The PDK used here is IHP SG13G2 with a modified .lib file: the timing, capacitance and power values were changed, while the .lef, .gds and wire RC files are unchanged. All results below are for the modified .lib, and differ from what the original PDK gives.

### config.mk
export PLATFORM = ihp-sg13g2
export DESIGN_NAME = bpsk_symbol_ctrl
export DESIGN_NICKNAME = d
export VERILOG_FILES = /design/src/rtl/bpsk_symbol_ctrl.sv
export SDC_FILE = /design/constraint.sdc
export NUM_CORES = 1
export LEC_CHECK = 0
export BUFFER_PORTS_ARGS = -buffer_cell sg13g2_buf_1
export CORE_UTILIZATION = 41
export CTS_CLUSTER_DIAMETER = 120
export CTS_CLUSTER_SIZE = 4
export DETAILED_ROUTE_END_ITERATION = 7
export LIB_FILES = /design/modified/sg13g2_stdcell_typ_1p20V_25C.lib
export SLEW_MARGIN = 20
export SYNTH_ARGS = -nofsm -noshare
export SYNTH_HDL_FRONTEND = slang
export SYNTH_SLANG_ARGS = --single-unit
### constraint.sdc
create_clock -name clk -period 1 [get_ports clk]
set_clock_uncertainty 0.05 [all_clocks]
set_input_delay 0.15 -clock clk [delete_from_list [all_inputs] [get_ports clk]]
set_output_delay 0.15 -clock clk [all_outputs]
set_load 0.02 [all_outputs]
### src/rtl/bpsk_symbol_ctrl.sv
// -----------------------------------------------------------------------------
// bpsk_symbol_ctrl
//   Serialises DATA_W-bit words MSB first into BPSK symbols for a downstream
//   sine generator. Each bit drives 'phase' for SPS clocks while 'en' is high.
//   A one-word hold buffer lets a source keep the link busy back-to-back with
//   no gap cycle between words.
//
// Parameters
//   DATA_W  bits per word (1..16)
//   SPS     clocks per symbol, equal to the downstream sine table depth (2..256)
//
// Ports
//   clk        clock, rising edge
//   rstn       asynchronous active-low reset
//   in_data    payload word, sampled only on a transfer edge
//   in_valid   in_data valid
//   in_ready   word accepted when in_valid && in_ready at a rising edge
//   en         symbol enable to the sine generator
//   phase      symbol phase to the sine generator
//   sym_start  one-cycle pulse on the first clock of every symbol
//   done       one-cycle pulse on the final clock of a burst
//
// Build option
//   BPSK_DIFF_ENCODE_EN  when defined, phase = reference XOR bit, where the
//                        reference tracks the last emitted phase and persists
//                        across bursts until reset.
// -----------------------------------------------------------------------------
module bpsk_symbol_ctrl #(
  parameter int DATA_W = 8,
  parameter int SPS    = 64
) (
  input  logic              clk,
  input  logic              rstn,
  input  logic [DATA_W-1:0] in_data,
  input  logic              in_valid,
  output logic              in_ready,
  output logic              en,
  output logic              phase,
  output logic              sym_start,
  output logic              done
);

  localparam int SAMP_W = $clog2(SPS);
  localparam int BIT_W  = (DATA_W > 1) ? $clog2(DATA_W) : 1;
  localparam logic [SAMP_W-1:0] SAMP_MAX = SAMP_W'(SPS - 1);
  localparam logic [BIT_W-1:0]  BIT_MAX  = BIT_W'(DATA_W - 1);

  typedef enum logic {IDLE = 1'b0, SEND = 1'b1} state_t;

  state_t              r_state;
  state_t              w_state_nxt;
  logic [DATA_W-1:0]   r_shift;
  logic [DATA_W-1:0]   r_hold;
  logic                r_hold_full;
  logic [BIT_W-1:0]    r_bit_idx;
  logic [SAMP_W-1:0]   r_samp;
  logic                r_phase;
  logic                r_sym_start;

  logic                w_xfer;
  logic                w_sym_end;
  logic                w_last_bit;
  logic                w_burst_end;
  logic                w_load;
  logic [DATA_W-1:0]   w_load_word;
  logic [DATA_W-1:0]   w_shl;
  logic                w_hold_wr;
  logic                w_hold_rd;
  logic                w_nxt_bit;
  logic                w_ref;
  logic                w_done;
  logic                w_en;

  assign in_ready  = ~r_hold_full;
  assign en        = w_en;
  assign phase     = r_phase;
  assign sym_start = r_sym_start;
  assign done      = w_done;

  assign w_xfer      = in_valid & in_ready;
  assign w_sym_end   = (r_state == SEND) && (r_samp == SAMP_MAX);
  assign w_last_bit  = (r_bit_idx == '0);
  assign w_burst_end = w_sym_end & w_last_bit;
  assign w_shl       = r_shift << 1;

  // A new word enters the shift register either straight from the input
  // (IDLE, or burst end with nothing held) or from the hold buffer.
  assign w_load      = ((r_state == IDLE) && w_xfer) ||
                       (w_burst_end && (r_hold_full || in_valid));
  assign w_load_word = ((r_state == SEND) && r_hold_full) ? r_hold : in_data;

  // On a burst-end cycle an arriving word bypasses the hold buffer.
  assign w_hold_wr   = (r_state == SEND) && w_xfer && !w_burst_end;
  assign w_hold_rd   = w_burst_end && r_hold_full;

  assign w_nxt_bit   = w_load ? w_load_word[DATA_W-1] : w_shl[DATA_W-1];

`ifdef BPSK_DIFF_ENCODE_EN
  logic r_ref;
  // While sending, the reference for the next symbol is the phase being
  // emitted now (it is latched into r_ref at the same symbol end).
  assign w_ref = (r_state == SEND) ? r_phase : r_ref;

  always_ff @(posedge clk or negedge rstn) begin
    if (!rstn)          r_ref <= 1'b0;
    else if (w_sym_end) r_ref <= r_phase;
  end
`else
  assign w_ref = 1'b0;
`endif

  // FSM state register
  always_ff @(posedge clk or negedge rstn) begin
    if (!rstn) r_state <= IDLE;
    else       r_state <= w_state_nxt;
  end

  // FSM next state and outputs
  always_comb begin
    w_state_nxt = r_state;
    w_done      = 1'b0;
    w_en        = 1'b0;
    case (r_state)
      IDLE: begin
        if (w_xfer) w_state_nxt = SEND;
      end
      SEND: begin
        w_en = 1'b1;
        if (w_burst_end && !r_hold_full && !in_valid) begin
          w_done      = 1'b1;
          w_state_nxt = IDLE;
        end
      end
      default: w_state_nxt = IDLE;
    endcase
  end

  // Shift register, counters, phase and symbol-start pulse
  always_ff @(posedge clk or negedge rstn) begin
    if (!rstn) begin
      r_shift     <= '0;
      r_bit_idx   <= '0;
      r_samp      <= '0;
      r_phase     <= 1'b0;
      r_sym_start <= 1'b0;
    end else begin
      r_sym_start <= 1'b0;
      if (w_load) begin
        r_shift     <= w_load_word;
        r_bit_idx   <= BIT_MAX;
        r_samp      <= '0;
        r_sym_start <= 1'b1;
        r_phase     <= w_nxt_bit ^ w_ref;
      end else if (w_sym_end) begin
        r_samp <= '0;
        if (!w_last_bit) begin
          r_shift     <= w_shl;
          r_bit_idx   <= r_bit_idx - BIT_W'(1);
          r_sym_start <= 1'b1;
          r_phase     <= w_nxt_bit ^ w_ref;
        end
        // final bit with nothing queued: phase keeps its last value in IDLE
      end else if (r_state == SEND) begin
        r_samp <= r_samp + SAMP_W'(1);
      end
    end
  end

  // Hold buffer
  always_ff @(posedge clk or negedge rstn) begin
    if (!rstn) begin
      r_hold      <= '0;
      r_hold_full <= 1'b0;
    end else if (w_hold_wr) begin
      r_hold      <= in_data;
      r_hold_full <= 1'b1;
    end else if (w_hold_rd) begin
      r_hold_full <= 1'b0;
    end
  end

endmodule

### ihp-sg13g2_excerpts/config.mk
# From ihp-sg13g2/config.mk (excerpt)
# A value set with ?= is a default, which the design's own settings replace.
export DONT_USE_CELLS += \
sg13g2_lgcp_1 \
sg13g2_sighold \
sg13g2_slgcp_1 \
sg13g2_dfrbp_2
export IO_PLACER_V ?= Metal2
export IO_PLACER_H ?= Metal3
export CORE_MARGIN ?= 17.5
export PLACE_DENSITY ?= 0.65
export MIN_ROUTING_LAYER    ?= Metal2
export MAX_ROUTING_LAYER    ?= Metal5
### ihp-sg13g2_excerpts/tech.lef
# From ihp-sg13g2/lef/sg13g2_tech.lef (excerpt)
LAYER Metal2
  TYPE ROUTING ;
  DIRECTION VERTICAL ;
  PITCH 0.48 ;
  WIDTH 0.20 ;
END Metal2
LAYER Metal3
  TYPE ROUTING ;
  DIRECTION HORIZONTAL ;
  PITCH 0.42 ;
  WIDTH 0.20 ;
END Metal3
LAYER Metal4
  TYPE ROUTING ;
  DIRECTION VERTICAL ;
  PITCH 0.48 ;
  WIDTH 0.20 ;
END Metal4
LAYER Metal5
  TYPE ROUTING ;
  DIRECTION HORIZONTAL ;
  PITCH 0.42 ;
  WIDTH 0.20 ;
END Metal5
# From ihp-sg13g2/lef/sg13g2_stdcell.lef (excerpt)
SITE CoreSite
  CLASS CORE ;
  SIZE 0.48 BY 3.78 ;
END CoreSite
### ihp-sg13g2_excerpts/setRC.tcl
# From ihp-sg13g2/setRC.tcl (excerpt)
# Resistance in kohm and capacitance in pF, per um of wire. Final timing uses extracted values instead.
set_layer_rc -layer Metal2 -resistance 2.53519E-03 -capacitance 1.69121E-04
set_layer_rc -layer Metal3 -resistance 1.54329E-03 -capacitance 1.82832E-04
set_layer_rc -layer Metal4 -resistance 6.31424E-04 -capacitance 1.66454E-04
set_layer_rc -layer Metal5 -resistance 6.84051E-04 -capacitance 8.57431E-05
set_wire_rc -signal -resistance 2.07259E-03 -capacitance 1.73072E-04
set_wire_rc -clock -resistance 2.48603E-03 -capacitance 1.44812E-04
### ihp-sg13g2_excerpts/modified/cells.lib
/* Modified .lib (not the original IHP SG13G2 values) */
/* Excerpt of the modified library that the flow read. It holds, for a selection of cell families,
   the type with the most total area after synthesis (run 1). Some cells of the worst setup path
   after layout (run 1) are included. Delay tables are given for some arcs of that path, cut to the
   rows and columns near its slews and loads. Further tables are examples, with their first few
   index points only. Everything else is left out. */
/* /design/modified/sg13g2_stdcell_typ_1p20V_25C.lib (modified) */
library (sg13g2_stdcell_typ_1p20V_25C) {
  delay_model : table_lookup;
  capacitive_load_unit (1,pf);
  leakage_power_unit : "1pW";
  time_unit : "1ns";
  voltage_unit : "1V";
  nom_voltage : 1.2;
  power_lut_template (POWER_7x7ds1) {
    variable_1 : input_transition_time;
    variable_2 : total_output_net_capacitance;
  }
  lu_table_template (TIMING_DELAY_7x7ds1) {
    variable_1 : input_net_transition;
    variable_2 : total_output_net_capacitance;
  }
  power_lut_template (passive_POWER_7x1ds1) {
    variable_1 : input_transition_time;
  }
  cell (sg13g2_a21o_1) {
    area : 12.7008;
    cell_leakage_power : 245.359;
    pin (X) {
      direction : "output";
      function : "((A1*A2)+B1)";
      timing () {
        related_pin : "A1";
        timing_sense : positive_unate;
        timing_type : combinational;
        cell_rise (TIMING_DELAY_7x7ds1) {
          index_1 ("0.0186, 0.0966");
          index_2 ("0.001, 0.0234, 0.039");
          values ( \
            "0.0419997, 0.0787592, 0.101646", \
            "0.0606544, 0.0974787, 0.120355" \
          );
        }
      }
    }
    pin (A1) {
      direction : "input";
      capacitance : 0.00369591;
      rise_capacitance : 0.00368557;
      fall_capacitance : 0.00370626;
    }
    pin (A2) {
      direction : "input";
      capacitance : 0.00381798;
      rise_capacitance : 0.00387789;
      fall_capacitance : 0.00375806;
    }
    pin (B1) {
      direction : "input";
      capacitance : 0.00357902;
      rise_capacitance : 0.00366651;
      fall_capacitance : 0.00349154;
    }
  }
  cell (sg13g2_and4_1) {
    area : 14.5152;
    cell_leakage_power : 227.863;
    pin (X) {
      direction : "output";
      function : "(A*B*C*D)";
      timing () {
        related_pin : "A";
        timing_sense : positive_unate;
        timing_type : combinational;
        cell_rise (TIMING_DELAY_7x7ds1) {
          index_1 ("0.0186, 0.0966, 0.174");
          index_2 ("0.001, 0.0234, 0.039");
          values ( \
            "0.0659941, 0.114057, 0.140486", \
            "0.0834388, 0.1319, 0.158282", \
            "0.0976865, 0.146679, 0.173237" \
          );
        }
      }
    }
    pin (A) {
      direction : "input";
      capacitance : 0.00317549;
      rise_capacitance : 0.00315758;
      fall_capacitance : 0.00319341;
    }
    pin (B) {
      direction : "input";
      capacitance : 0.00334436;
      rise_capacitance : 0.00339055;
      fall_capacitance : 0.00329816;
    }
    pin (C) {
      direction : "input";
      capacitance : 0.00333819;
      rise_capacitance : 0.00339686;
      fall_capacitance : 0.00327953;
    }
    pin (D) {
      direction : "input";
      capacitance : 0.00334886;
      rise_capacitance : 0.00342018;
      fall_capacitance : 0.00327753;
    }
  }
  cell (sg13g2_buf_2) {
    area : 9.072;
    pin (X) {
      direction : "output";
      function : "A";
      timing () {
        related_pin : "A";
        timing_sense : positive_unate;
        timing_type : combinational;
        cell_rise (TIMING_DELAY_7x7ds1) {
          index_1 ("0.0186, 0.0966");
          index_2 ("0.001, 0.0468");
          values ( \
            "0.0521435, 0.117368", \
            "0.0869628, 0.153192" \
          );
        }
      }
    }
    pin (A) {
      direction : "input";
      capacitance : 0.00340504;
      rise_capacitance : 0.0034619;
      fall_capacitance : 0.00334818;
    }
  }
  cell (sg13g2_buf_8) {
    area : 23.5872;
    cell_leakage_power : 824.301;
    pin (X) {
      direction : "output";
      function : "A";
    }
    pin (A) {
      direction : "input";
      capacitance : 0.0111355;
      rise_capacitance : 0.0113215;
      fall_capacitance : 0.0109495;
    }
  }
  cell (sg13g2_dfrbpq_1) {
    area : 48.9888;
    cell_leakage_power : 454.359;
    pin (Q) {
      direction : "output";
      function : "IQ";
      timing () {
        related_pin : "CLK";
        timing_sense : non_unate;
        timing_type : rising_edge;
        cell_fall (TIMING_DELAY_7x7ds1) {
          index_1 ("0.0186, 0.0966");
          index_2 ("0.001, 0.0234");
          values ( \
            "0.101828, 0.138018", \
            "0.12665, 0.162923" \
          );
        }
      }
    }
    pin (CLK) {
      direction : "input";
      capacitance : 0.0025758;
      rise_capacitance : 0.0027615;
      fall_capacitance : 0.00235916;
      internal_power () {
        rise_power (passive_POWER_7x1ds1) {
          index_1 ("0.0186, 0.0966");
          values ( \
            "0.0151341, 0.0146049" \
          );
        }
      }
    }
    pin (D) {
      direction : "input";
      capacitance : 0.00132025;
      rise_capacitance : 0.00131086;
      fall_capacitance : 0.00132964;
    }
    pin (RESET_B) {
      direction : "input";
      capacitance : 0.00473059;
      rise_capacitance : 0.00473983;
      fall_capacitance : 0.00472289;
    }
    ff (IQ,IQN) {
      clear : "RESET_B'";
      clocked_on : "CLK";
      next_state : "D";
    }
  }
  cell (sg13g2_inv_1) {
    area : 5.4432;
    cell_leakage_power : 57.9629;
    pin (Y) {
      direction : "output";
      function : "!(A)";
      timing () {
        related_pin : "A";
        timing_sense : negative_unate;
        timing_type : combinational;
        cell_rise (TIMING_DELAY_7x7ds1) {
          index_1 ("0.0186, 0.0966, 0.174");
          index_2 ("0.001, 0.0234, 0.039");
          values ( \
            "0.0129558, 0.053485, 0.0807263", \
            "0.025095, 0.0802488, 0.108575", \
            "0.0311594, 0.101449, 0.133079" \
          );
        }
      }
    }
    pin (A) {
      direction : "input";
      capacitance : 0.00266673;
      rise_capacitance : 0.00271486;
      fall_capacitance : 0.00261861;
    }
  }
  cell (sg13g2_mux2_1) {
    area : 18.144;
    cell_leakage_power : 347.338;
    pin (X) {
      direction : "output";
      function : "(!S*A0)+(S*A1)";
      timing () {
        related_pin : "A0";
        timing_sense : positive_unate;
        timing_type : combinational;
        cell_rise (TIMING_DELAY_7x7ds1) {
          index_1 ("0.0186, 0.0966");
          index_2 ("0.001, 0.0234, 0.039");
          values ( \
            "0.0567666, 0.107509, 0.139404", \
            "0.0822841, 0.133266, 0.16523" \
          );
        }
      }
      internal_power () {
        related_pin : "S";
        rise_power (POWER_7x7ds1) {
          index_1 ("0.0186, 0.0966");
          index_2 ("0.001, 0.0234");
          values ( \
            "0.00726142, 0.0075659", \
            "0.00718834, 0.00747738" \
          );
        }
      }
    }
    pin (A0) {
      direction : "input";
      capacitance : 0.00250249;
      rise_capacitance : 0.00254071;
      fall_capacitance : 0.00246427;
    }
    pin (A1) {
      direction : "input";
      capacitance : 0.00259615;
      rise_capacitance : 0.00263421;
      fall_capacitance : 0.00255809;
    }
    pin (S) {
      direction : "input";
      capacitance : 0.00454528;
      rise_capacitance : 0.00458693;
      fall_capacitance : 0.00450363;
    }
  }
  cell (sg13g2_nand3_1) {
    area : 9.072;
    cell_leakage_power : 92.4159;
    pin (Y) {
      direction : "output";
      function : "!(A*B*C)";
      timing () {
        related_pin : "A";
        timing_sense : negative_unate;
        timing_type : combinational;
        cell_rise (TIMING_DELAY_7x7ds1) {
          index_1 ("0.0186, 0.0966");
          index_2 ("0.001, 0.0234");
          values ( \
            "0.0143464, 0.0500568", \
            "0.0276048, 0.0741261" \
          );
        }
      }
      internal_power () {
        related_pin : "C";
        rise_power (POWER_7x7ds1) {
          index_1 ("0.0186, 0.0966, 0.174");
          index_2 ("0.001, 0.0234");
          values ( \
            "0.00251464, 0.00252738", \
            "0.00228763, 0.0024133", \
            "0.00235167, 0.002353" \
          );
        }
      }
    }
    pin (A) {
      direction : "input";
      capacitance : 0.00336933;
      rise_capacitance : 0.00341142;
      fall_capacitance : 0.00332725;
    }
    pin (B) {
      direction : "input";
      capacitance : 0.0035211;
      rise_capacitance : 0.00364444;
      fall_capacitance : 0.00339776;
    }
    pin (C) {
      direction : "input";
      capacitance : 0.00348563;
      rise_capacitance : 0.00362729;
      fall_capacitance : 0.00334397;
    }
  }
  cell (sg13g2_nor2_1) {
    area : 7.2576;
    cell_leakage_power : 111.947;
    pin (Y) {
      direction : "output";
      function : "!(A+B)";
    }
    pin (A) {
      direction : "input";
      capacitance : 0.00322312;
      rise_capacitance : 0.00319291;
      fall_capacitance : 0.00325333;
    }
    pin (B) {
      direction : "input";
      capacitance : 0.0030942;
      rise_capacitance : 0.00317234;
      fall_capacitance : 0.00301606;
    }
  }
  cell (sg13g2_nor3_2) {
    area : 16.3296;
    pin (Y) {
      direction : "output";
      function : "!(A+B+C)";
      timing () {
        related_pin : "C";
        timing_sense : negative_unate;
        timing_type : combinational;
        cell_rise (TIMING_DELAY_7x7ds1) {
          index_1 ("0.0186, 0.0966, 0.174");
          index_2 ("0.001, 0.0468");
          values ( \
            "0.0384273, 0.210427", \
            "0.0577077, 0.234756", \
            "0.0695466, 0.260162" \
          );
        }
      }
    }
    pin (A) {
      direction : "input";
      capacitance : 0.00610527;
      rise_capacitance : 0.00603554;
      fall_capacitance : 0.006175;
    }
    pin (B) {
      direction : "input";
      capacitance : 0.00609691;
      rise_capacitance : 0.00609516;
      fall_capacitance : 0.00609865;
    }
    pin (C) {
      direction : "input";
      capacitance : 0.00590616;
      rise_capacitance : 0.00608774;
      fall_capacitance : 0.00572457;
    }
  }
  cell (sg13g2_o21ai_1) {
    area : 9.072;
    cell_leakage_power : 153.234;
    pin (Y) {
      direction : "output";
      function : "!((A1+A2)*B1)";
      timing () {
        related_pin : "A1";
        timing_sense : negative_unate;
        timing_type : combinational;
        cell_rise (TIMING_DELAY_7x7ds1) {
          index_1 ("0.0186, 0.0966, 0.174");
          index_2 ("0.001, 0.0234, 0.039");
          values ( \
            "0.0581521, 0.194555, 0.287956", \
            "0.082953, 0.222748, 0.316395", \
            "0.0990791, 0.246876, 0.340865" \
          );
        }
      }
    }
    pin (A1) {
      direction : "input";
      capacitance : 0.00387728;
      rise_capacitance : 0.00398381;
      fall_capacitance : 0.00377076;
    }
    pin (A2) {
      direction : "input";
      capacitance : 0.00384169;
      rise_capacitance : 0.00405667;
      fall_capacitance : 0.00362671;
    }
    pin (B1) {
      direction : "input";
      capacitance : 0.00369107;
      rise_capacitance : 0.00379456;
      fall_capacitance : 0.00358759;
    }
  }
  cell (sg13g2_or3_1) {
    area : 12.7008;
    cell_leakage_power : 147.527;
    pin (X) {
      direction : "output";
      function : "(A+B+C)";
      timing () {
        related_pin : "A";
        timing_sense : positive_unate;
        timing_type : combinational;
        cell_fall (TIMING_DELAY_7x7ds1) {
          index_1 ("0.0186, 0.0966, 0.174");
          index_2 ("0.001, 0.0234");
          values ( \
            "0.105042, 0.164248", \
            "0.126379, 0.185707", \
            "0.141273, 0.201536" \
          );
        }
      }
    }
    pin (A) {
      direction : "input";
      capacitance : 0.00274988;
      rise_capacitance : 0.0027611;
      fall_capacitance : 0.00273868;
    }
    pin (B) {
      direction : "input";
      capacitance : 0.00267929;
      rise_capacitance : 0.00271824;
      fall_capacitance : 0.00264033;
    }
    pin (C) {
      direction : "input";
      capacitance : 0.00254726;
      rise_capacitance : 0.00264935;
      fall_capacitance : 0.00244519;
    }
  }
  cell (sg13g2_xor2_1) {
    area : 14.5152;
    cell_leakage_power : 321.582;
    pin (X) {
      direction : "output";
      function : "(A^B)";
      timing () {
        related_pin : "A";
        timing_sense : non_unate;
        timing_type : combinational;
        cell_rise (TIMING_DELAY_7x7ds1) {
          index_1 ("0.0186, 0.0966, 0.174");
          index_2 ("0.001, 0.0234, 0.039");
          values ( \
            "0.0305376, 0.0991468, 0.146137", \
            "0.0454166, 0.116359, 0.163502", \
            "0.054522, 0.130848, 0.178385" \
          );
        }
      }
    }
    pin (A) {
      direction : "input";
      capacitance : 0.00712413;
      rise_capacitance : 0.00720893;
      fall_capacitance : 0.00703933;
    }
    pin (B) {
      direction : "input";
      capacitance : 0.00636816;
      rise_capacitance : 0.00646879;
      fall_capacitance : 0.00626752;
    }
  }
}
(results with the modified .lib)
# ---- Cells and area after synthesis (run 1), for the excerpt's cell types
# lib_cell n area_um2
set synth_cell_usage {}
lappend synth_cell_usage {dfrbpq_1 28 1371.7}
lappend synth_cell_usage {mux2_1 21 381.0}
lappend synth_cell_usage {nand3_1 13 117.9}
lappend synth_cell_usage {o21ai_1 8 72.6}
lappend synth_cell_usage {nor2_1 9 65.3}
lappend synth_cell_usage {xor2_1 4 58.1}
lappend synth_cell_usage {buf_8 2 47.2}
lappend synth_cell_usage {or3_1 3 38.1}
lappend synth_cell_usage {and4_1 2 29.0}
lappend synth_cell_usage {inv_1 3 16.3}
lappend synth_cell_usage {nor3_2 1 16.3}
lappend synth_cell_usage {a21o_1 1 12.7}
lappend synth_cell_usage {{types not in the excerpt (12)} 32 303.0}
lappend synth_cell_usage {total 127 2529.2}

# ---- Worst setup path after layout (run 1), arc by arc
# Extracted parasitics: loads include the wires, and delays are computed at the effective capacitance, not at the whole load.
dict set report layout_launch {
  kind {register -> output}
  launch_clk_at_ns 0.1864
}
# lib_cell pins edge_in_out wire_delay_in_ns in_slew_ns fanout load_pF arc_delay_ns t_out_ns
set layout_path_arcs {}
lappend layout_path_arcs {dfrbpq_1 CLK->Q rise->fall 0.0000 0.0463 4 0.0183 0.1383 0.3247}
lappend layout_path_arcs {or3_1 A->X fall->fall 0.0004 0.0422 2 0.0111 0.1382 0.4632}
lappend layout_path_arcs {or3_1 C->X fall->fall 0.0001 0.0454 2 0.0121 0.1259 0.5893}
lappend layout_path_arcs {nor3_2 C->Y fall->rise 0.0001 0.0479 1 0.0044 0.0585 0.6479}
lappend layout_path_arcs {buf_2 A->X rise->rise 0.0000 0.0604 1 0.0224 0.1013 0.7493}
dict set report layout_path_end {
  arrival_time_ns 0.7496
  required_time_ns 0.8000
  slack_ns 0.0504
}

(results with the modified .lib)
==> results of run 1 <==
## worst max-delay path, stage by stage (launching register included)
cell	delay, ns
dfrbpq_1	0.14
or3_1	0.14
or3_1	0.13
nor3_2	0.06
buf_2	0.10
## cell usage after synthesis (all sizes together)
cell type  count  area [um^2]
inv            3         16.3
buf            5         68.9
xor2           4         58.1
nor4           3         43.5
and2           2         18.1
and4           2         29.0
nand2         11         79.8
a22oi          1         10.8
nand3         13          118
a21oi          1         9.07
nor3           4         43.5
mux2          21          381
a21o           1         12.7
nor2b          1         9.07
nor2           9         65.3
o21ai          8         72.6
nand4          2         21.8
xnor2          3         43.5
dfrbpq        28         1370
or3            3         38.1
or2            2         18.1
## path summary, 6_finish.rpt
path | slack, ns | to
max in group asynchronous | 0.50 | phase
worst min register to register | 0.14 | r_shift[3]
worst min-delay path | 0.06 | r_hold[2]
worst max-delay path | 0.05 | done
worst max register to register | 0.07 | r_shift[6]
min in group asynchronous | 0.17 | r_hold[2]
## cell type report
cell class | instances | area share
multi-input combinational | 91 | 0.388
clock buffer | 5 | 0.0261
inverter | 3 | 0.00586
sequential | 28 | 0.494
clock inverter | 3 | 0.00586
timing repair buffer | 30 | 0.0801
## state kept, by name, indices dropped and copies added, names as in the netlist
name and flops:
r_state 1, sym_start 1, r_samp 6, r_shift 7
phase 1, r_hold 8, r_hold_full 1, r_bit_idx 3
## kinds of logic after synthesis
| logic type | count (synthesis) | synth area share |
|---|---|---|
| simple gates | 52 | 0.192 |
| flops | 28 | 0.542 |
| mux | 21 | 0.151 |
| compound gates | 11 | 0.0416 |
| buf+inv | 8 | 0.0337 |
| xor+xnor | 7 | 0.0402 |
## what timing repair did
item / in CTS / in global routing
gates cloned: 0 / 0
pin swaps: 3 / 3
resized for setup: 3 / 2
setup endpoints to repair: 1 / 2
setup buffers: 3 / 0
## power breakdown
part / internal (mW) / total (mW) / switching [mW]
logic: 0.215 / 0.414 / 0.198
registers: 2.65 / 2.82 / 0.171
clock network: 0.207 / 0.444 / 0.237
## per-layer routing
layer   part of all wire  routed length [um]
Metal4             0.018                  68
Metal3              0.44                1620
Metal5                 0                   0
Metal2              0.54                2000
## through the flow
stage	util	power (mW)
floorplan	-	3.10
global placement	0.450	3.22
detailed placement	0.450	3.24
CTS	0.469	3.70
global route	0.471	3.81
finish	0.471	3.68
==> reports/metrics.csv, run 1 <==
metric;value;unit
status;finished clean;
r2r_cells;6;
netlist_area;2530;um^2
min_from;in_data[2];
n_fill_cell;351;
tap_cells;0;
cp.arrival;0.75;ns
yosysSeqAreaShare;0.542;
relSlewSlack;0.918;
drv_fanout;0;
syn_avg_cell_area;19.9;um^2
setup_tns;0;ns
dp_cells;149;
wl_per_cell;23.0;um
dpl_worst_slack;0.109;ns
hold_viol_final;0;
rows;20;
endpoint_kind;output pin;
fin_hold_ws;0.0628;ns
numCtsBuffers;5;
wirelength;3690;um
drtPass1Iterations;4;
antenna_found_initial;0;
hpwlAfterDp;2810;um
grt_first_pass_wirelength;6040;um
use_metal4;0.00150;
post_dp_cell_area;2660;um^2
fin_area;2790;um^2
initial_core_util;0.428;
tightest_slew;0.206;ns
routabilityCongestion;0.453;
dieArea;12900;um^2
area_growth;10.1;%
coreArea;5910;um^2
layout-drive-gt1-share;0.0875;
grt_use_total;0.0431;
multi_input_area;1080;um^2
insertedDiodeCount;0;
overflow;0;
die_h;114;um
p_per_area;1320;nW/um^2
drt_iter0_markers;57;
ant_nets;0;
startpoint;r_bit_idx[2];
fin_cells;160;
required;0.80;ns
grt_util_metal3;0.0717;
synth-seq-cells;28;
clk_path_buf_depth;2;
vias;983;
fmax;1.05;GHz
path_clk_slew;0.05;ns
peakVddDrop;0.00788;V
nNetsFinal;170;
crit_type;flop to output pin;
placement.io_buffers;15;
holdPathStages;2;
fin_ws;0.0504;ns
clock_tree.root_cell;buf_4;
grt_pass1_vias;1060;
fin_crit;0.950;ns
synthCells;127;
cts_sinks;28;
ys_types;24;
drv_cap;0;
vias_per_cell;6.14;
fp.dieW;114;um
pin_count;16;
yosysWarnings;1;
layout_common_cells;27 x buf_1, 25 x dfrbpq_1, 21 x mux2_1;
rsz0062_at_grt;false;
route.detailed.drc;0;
ctsHoldBuffers;0;
regArea;1380;um^2
top_usage_layer;Metal2;
start_kind;flop;
cts_tree;done;
reg2reg_from;r_state;
setup_violations;0;
finalMaxSlewViolations;0;
fin_crit_sh;0.950;
metal2_usage;0.103;
critPathMaxFanout;4;
hp-class;primary input to flop;
mostFrequentLayoutCell;buf_1;
h-tree-depth;2;
grt_max_degree;9;
clk_latency;0.19;ns
p_leak;196;nW
synth_fp_nets;138;
No activity file was read; power rests on OpenSTA's default activity.
==> run 2, diff against run 1 <==
ABC_AREA = 1   (was not set)
CORE_MARGIN = 22   (was not set)
(results with the modified .lib)
==> run 2 against run 1 <==
Power is 30% lower. Synthesized area decreased by 1.1%. Cell area down 0.72%.
==> reports/metrics.csv, run 2 <==
metric;value;unit;change
grt_first_pass_wirelength;6640;um;was 6040 um
route.detailed.drc;0;;unchanged
required;0.80;ns;about the same
rows;20;;unchanged
path_delay_family;simple AND/OR/NAND/NOR gates;;unchanged
layout-drive-gt1-share;0.0947;;was 0.0875
yosysSeqAreaShare;0.548;;was 0.542
antenna_found_initial;0;;unchanged
tap_cells;0;;unchanged
layout_common_cells;35 x nand2_1, 27 x dfrbpq_1, 25 x nand3_1, 25 x buf_1, 20 x inv_1;;was 27 x buf_1, 25 x dfrbpq_1, 21 x mux2_1
hpwlAfterDp;2960;um;was 2810 um
synth_fp_nets;170;;was 138
synth-seq-cells;28;;unchanged
crit_type;flop to output pin;;unchanged
path_buf_inv;2;;was 1
fin_cells;190;;was 160
synth_top_area_frac;0.548;;was 0.542
die_h;122;um;was 114 um
drtPass1Iterations;4;;unchanged
cp_slowest_cell;dfrbpq_1;;unchanged
wl_per_cell;20.1;um;was 23.0 um
largestRegisters;r_hold x8, r_shift x7, r_samp x6;;unchanged
worst-path-stages;6;;was 4
h-tree-depth;2;;unchanged
synth.most_common_cell;nand2_1;;was dfrbpq_1
path_clk_slew;0.05;ns;about the same
cp_slowest_stage_delay;0.13;ns;was 0.14 ns
vias_per_cell;5.77;;was 6.14
start_kind;flop;;unchanged
cp_cell_sequence;nand3_1, nor2b_2, nand4_1, or2_1, inv_2, buf_8;;was or3_1, or3_1, nor3_2, buf_2
utilization;0.470;;was 0.471
insertedDiodeCount;0;;unchanged
ant_nets;0;;unchanged
tightest_slew;0.212;ns;was 0.206 ns
dp_cells;183;;was 149
cts_tree;done;;unchanged
regMostFlops;r_hold;;unchanged
mostFrequentLayoutCell;nand2_1;;was buf_1
vias;1097;;was 983
status;finished clean;;unchanged
pin_count;16;;unchanged
cp.arrival;0.77;ns;was 0.75 ns
largest_register_ffs;8;;unchanged
initial_core_util;0.426;;was 0.428
clock_tree.root_cell;buf_4;;unchanged
finalMaxSlewViolations;0;;unchanged
endpoint_kind;output pin;;unchanged
netlist_area;2500;um^2;was 2530 um^2
critPathMaxFanout;4;;unchanged
rsz0062_at_grt;true;;was false
setup_tns;0;ns;unchanged
placement.io_buffers;15;;unchanged
drt_iter0_markers;48;;was 57
fin_crit_sh;0.971;;was 0.950
dpl_worst_slack;0.106;ns;was 0.109 ns
clk_path_buf_depth;2;;unchanged
fin_crit;0.971;ns;was 0.950 ns
coreArea;5880;um^2;was 5910 um^2
holdPathStages;3;;was 2
setup_violations;0;;unchanged
fmax;1.03;GHz;was 1.05 GHz
clk_latency;0.19;ns;about the same
cts_sinks;28;;unchanged
synth-main-ff-cell;dfrbpq_1;;unchanged
ys_types;24;;unchanged
numCtsBuffers;5;;unchanged
hp-class;primary input to flop;;unchanged
yosysWarnings;1;;unchanged
wirelength;3820;um;was 3690 um
ctsHoldBuffers;0;;unchanged
p_per_area;925;nW/um^2;was 1320 nW/um^2
relSlewSlack;0.915;;was 0.918
drv_cap;0;;unchanged
fin_area;2770;um^2;was 2790 um^2
peakVddDrop;0.00763;V;was 0.00788 V
synth_common_cells;35 x nand2_1, 28 x dfrbpq_1, 25 x nand3_1;;was 28 x dfrbpq_1, 21 x mux2_1, 13 x nand3_1
overflow;0;;unchanged
synth_top_area_cell;dfrbpq_1;;unchanged
grt_max_degree;9;;unchanged
fp.dieW;122;um;was 114 um
syn_avg_cell_area;15.7;um^2;was 19.9 um^2
fin_ws;0.0285;ns;was 0.0504 ns
dieArea;14900;um^2;was 12900 um^2
post_dp_cell_area;2650;um^2;was 2660 um^2
routabilityCongestion;0.493;;was 0.453
area_growth;10.5;%;was 10.1%
nNetsFinal;203;;was 170
synthTopCellsByArea;dfrbpq_1 55%, nand2_1 10%, nand3_1 9.1%, o21ai_1 5.4%, inv_1 4.6%;;was dfrbpq_1 54%, mux2_1 15%, nand3_1 4.7%, nand2_1 3.2%, o21ai_1 2.9%
r2r_cells;8;;was 6
synthCells;159;;was 127
hold_viol_final;0;;unchanged
grt_pass1_vias;1165;;was 1060
drv_fanout;0;;unchanged
p_leak;193;nW;was 196 nW
grt_use_total;0.0403;;was 0.0431
-- run 2: changes by cell type after synthesis, moves of 3 or more --
cell	delta
o21ai_1	+7
or3_1	-3
xor2_1	-4
inv_1	+18
nand2_1	+24
mux2_1	-20
nand2b_1	+12
xnor2_1	-3
nand3_1	+12
nor2_1	-7
-- run 2: worst reg2reg max path: cells and delay by family (launching register included) --
kind	cells	stage delay (ns)
buf+inv	2	0.23
compound gates	1	0.04
flops	1	0.13
simple gates	5	0.39
-- run 2: cell type report --
type | instances | area (um^2)
Fill cell | 360 | 3110
Sequential cell | 28 | 1370
Multi-Input combinational cell | 103 | 905
Timing Repair Buffer | 31 | 279
Inverter | 23 | 134
Clock buffer | 5 | 72.6
-- run 2: metrics by stage --
| stage | hold WS, ns | total power, mW |
|---|---|---|
| after detailed placement | 0.125 | 2.15 |
| after global routing | 0.0545 | 2.62 |
| after CTS | 0.0521 | 2.57 |
| after floorplan | 0.115 | 2.11 |
| final | 0.0571 | 2.56 |
| after global placement | 0.122 | 2.15 |
-- run 2: power breakdown --
| part | internal (mW) | switching [mW] |
|---|---|---|
| registers | 2.03 | 0.0134 |
| clock network | 0.200 | 0.231 |
| logic | 0.0401 | 0.0395 |
| total | 2.27 | 0.284 |
-- run 2: routing by layer --
layer,global-route usage,up-vias,share of wire,wire (um)
Metal1,-,597,-,-
Metal2,0.0964,490,0.53,2030
Metal3,0.0680,10,0.46,1770
Metal4,0,0,0.0076,29
Metal5,0,-,0,0
-- run 2: worst paths after layout --
check	startpoint	endpoint	slack [ns]
max	r_state	done	0.03
min	in_valid	r_state	0.06
max reg2reg	r_state	r_hold[7]	0.08
min reg2reg	r_samp[2]	r_samp[2]	0.13
max in group asynchronous	rstn	r_hold[2]	0.48
min in group asynchronous	rstn	r_shift[6]	0.16
-- run 2: repair_timing --
action | 4_1_cts | 5_1_grt
gates resized for setup | 0 | 7
endpoints found under the setup margin | 1 | 13
setup buffers | 1 | 1
pin swaps | 0 | 3
gates cloned | 0 | 0
-- run 2: cell families (layout without fill, tap and decap cells) --
group	Yosys count	count (layout)	share of synthesized area
buffers and inverters	28	59	0.0899
flip-flops	28	28	0.548
multiplexers	1	1	0.00725
AO/OA/AOI/OAI	18	18	0.0689
AND/OR/NAND/NOR	84	84	0.286
==> run 3, diff against run 2 <==
BUFFER_PORTS_ARGS = -buffer_cell sg13g2_buf_4   (was -buffer_cell sg13g2_buf_1)
SLEW_MARGIN = not set   (was 20)
(results with the modified .lib)
==> run 3 against run 2 <==
Count of clock-buffer cells in the layout stayed put. Fmax is 2.9% higher. Worst hold slack worse by 0.0066 ns. Critical path type unchanged. Largest cell class unchanged.
==> reports/metrics.csv, run 3 (same netlist as run 2, synthesis figures left out) <==
metric;value;unit;change
use_metal4;0;;unchanged
drv_cap;0;;unchanged
layout-drive-gt1-share;0.157;;was 0.0947
tightest_slew;0.225;ns;was 0.212 ns
routabilityCongestion;0.494;;was 0.493
finalMaxSlewViolations;0;;unchanged
cp_slowest_stage_delay;0.13;ns;about the same
ant_nets;0;;unchanged
grt_util_metal3;0.0628;;was 0.0680
p_leak;191;nW;was 193 nW
numCtsBuffers;5;;unchanged
fin_hold_ws;0.0505;ns;was 0.0571 ns
setup_violations;0;;unchanged
cp_cell_sequence;nand3_1, nor2b_2, nand4_1, or2_1, inv_2, buf_8;;unchanged
status;finished clean;;unchanged
cp.arrival;0.74;ns;was 0.77 ns
rows;20;;unchanged
p_per_area;900;nW/um^2;was 925 nW/um^2
area_growth;13.8;%;was 10.5%
clk_latency;0.18;ns;was 0.19 ns
grt_pass1_vias;1158;;was 1165
required;0.80;ns;about the same
cts_sinks;28;;unchanged
largestRegisters;r_hold x8, r_shift x7, r_samp x6;;unchanged
n_fill_cell;354;;was 360
h-tree-depth;2;;unchanged
dieArea;14900;um^2;unchanged
path_clk_slew;0.04;ns;was 0.05 ns
clk_path_buf_depth;2;;unchanged
cts_tree;done;;unchanged
metal2_usage;0.0974;;was 0.0964
pin_count;16;;unchanged
fp.dieW;122;um;unchanged
top_usage_layer;Metal2;;unchanged
peakVddDrop;0.00483;V;was 0.00763 V
tap_cells;0;;unchanged
coreArea;5880;um^2;unchanged
layout_common_cells;35 x nand2_1, 27 x dfrbpq_1, 25 x nand3_1;;was 35 x nand2_1, 27 x dfrbpq_1, 25 x nand3_1, 25 x buf_1, 20 x inv_1
grt_first_pass_wirelength;6350;um;was 6640 um
rsz0062_at_grt;false;;was true
antenna_found_initial;0;;unchanged
hpwlAfterDp;2980;um;was 2960 um
ctsHoldBuffers;0;;unchanged
fmax;1.06;GHz;was 1.03 GHz
regMostFlops;r_hold;;unchanged
largest_register_ffs;8;;unchanged
wirelength;3740;um;was 3820 um
multi_input_area;905;um^2;unchanged
drv_fanout;0;;unchanged
fin_crit_sh;0.944;;was 0.971
initial_core_util;0.426;;unchanged
vias_per_cell;5.69;;was 5.77
overflow;0;;unchanged
hold_viol_final;0;;unchanged
die_h;122;um;unchanged
nNetsFinal;204;;was 203
hp-class;primary input to flop;;unchanged
relSlewSlack;0.910;;was 0.915
grt_use_total;0.0390;;was 0.0403
mostFrequentLayoutCell;nand2_1;;unchanged
drt_iter0_markers;34;;was 48
insertedDiodeCount;0;;unchanged
vias;1087;;was 1097
setup_tns;0;ns;unchanged
wl_per_cell;19.6;um;was 20.1 um
drtPass1Iterations;4;;unchanged
endpoint_kind;output pin;;unchanged
critPathMaxFanout;4;;unchanged
clock_tree.root_cell;buf_4;;unchanged
placement.io_buffers;15;;unchanged
route.detailed.drc;0;;unchanged
grt_max_degree;9;;unchanged
crit_type;flop to output pin;;unchanged
cp_slowest_cell;dfrbpq_1;;unchanged
fin_crit;0.944;ns;was 0.971 ns
regArea;1370;um^2;unchanged
start_kind;flop;;unchanged
==> run 3: metal layers <==
metal	vias up	wire, um
Metal2	473	2040
Metal4	0	54
Metal3	12	1640
Metal5	-	0
Metal1	602	-
==> run 3: per-stage QoR <==
| step | setup WS (ns) | std cells | power (mW) | util | instance area (um^2) |
|---|---|---|---|---|---|
| 2_1_floorplan | 0.173 | 159 | 2.11 | - | 2500 |
| 3_3_place_gp | 0.132 | 184 | 2.16 | 0.467 | 2750 |
| 3_5_place_dp | 0.106 | 184 | 2.17 | 0.467 | 2750 |
| 4_1_cts | 0.0192 | 190 | 2.58 | 0.481 | 2830 |
| 5_1_grt | 0.00317 | 191 | 2.63 | 0.484 | 2850 |
| 6_report | 0.0559 | 191 | 2.56 | 0.484 | 2850 |
==> run 3: final cells by class <==
class | instances | area share
flip-flops and latches | 28 | 0.482
repair buffers | 32 | 0.127
multi-input cells | 103 | 0.318
inverters | 23 | 0.0472
clock buffers | 5 | 0.0255
==> run 3: worst paths after layout <==
kind	startpoint	endpoint	slack, ns	depth (start not counted)
worst max-delay path	r_state	done	0.06	6
worst min-delay path	in_valid	r_state	0.05	3
worst max register to register	r_state	r_shift[6]	0.09	9
worst min register to register	r_shift[0]	r_shift[0]	0.13	2
max in group asynchronous	rstn	r_hold[1]	0.56	2
min in group asynchronous	rstn	r_hold[5]	0.08	1
==> run 3: power breakdown <==
part	switching (mW)	internal, mW
Sequential	0.0129	2.03
Clock	0.221	0.200
Combinational	0.0402	0.0541
Total	0.275	2.29
==> run 3: critical path, delay by kind of cell, from the launching register on <==
kind	cells	cell delay [ns]
buffers and inverters	2	0.08
flip-flops	1	0.13
AND/OR/NAND/NOR	4	0.35
==> run 3: what timing repair did <==
item	4_1_cts	5_1_grt
hold endpoints to repair	0	0
setup buffers	1	1
resized for setup	0	3
pin swaps	0	2
endpoints found under the setup margin	1	2
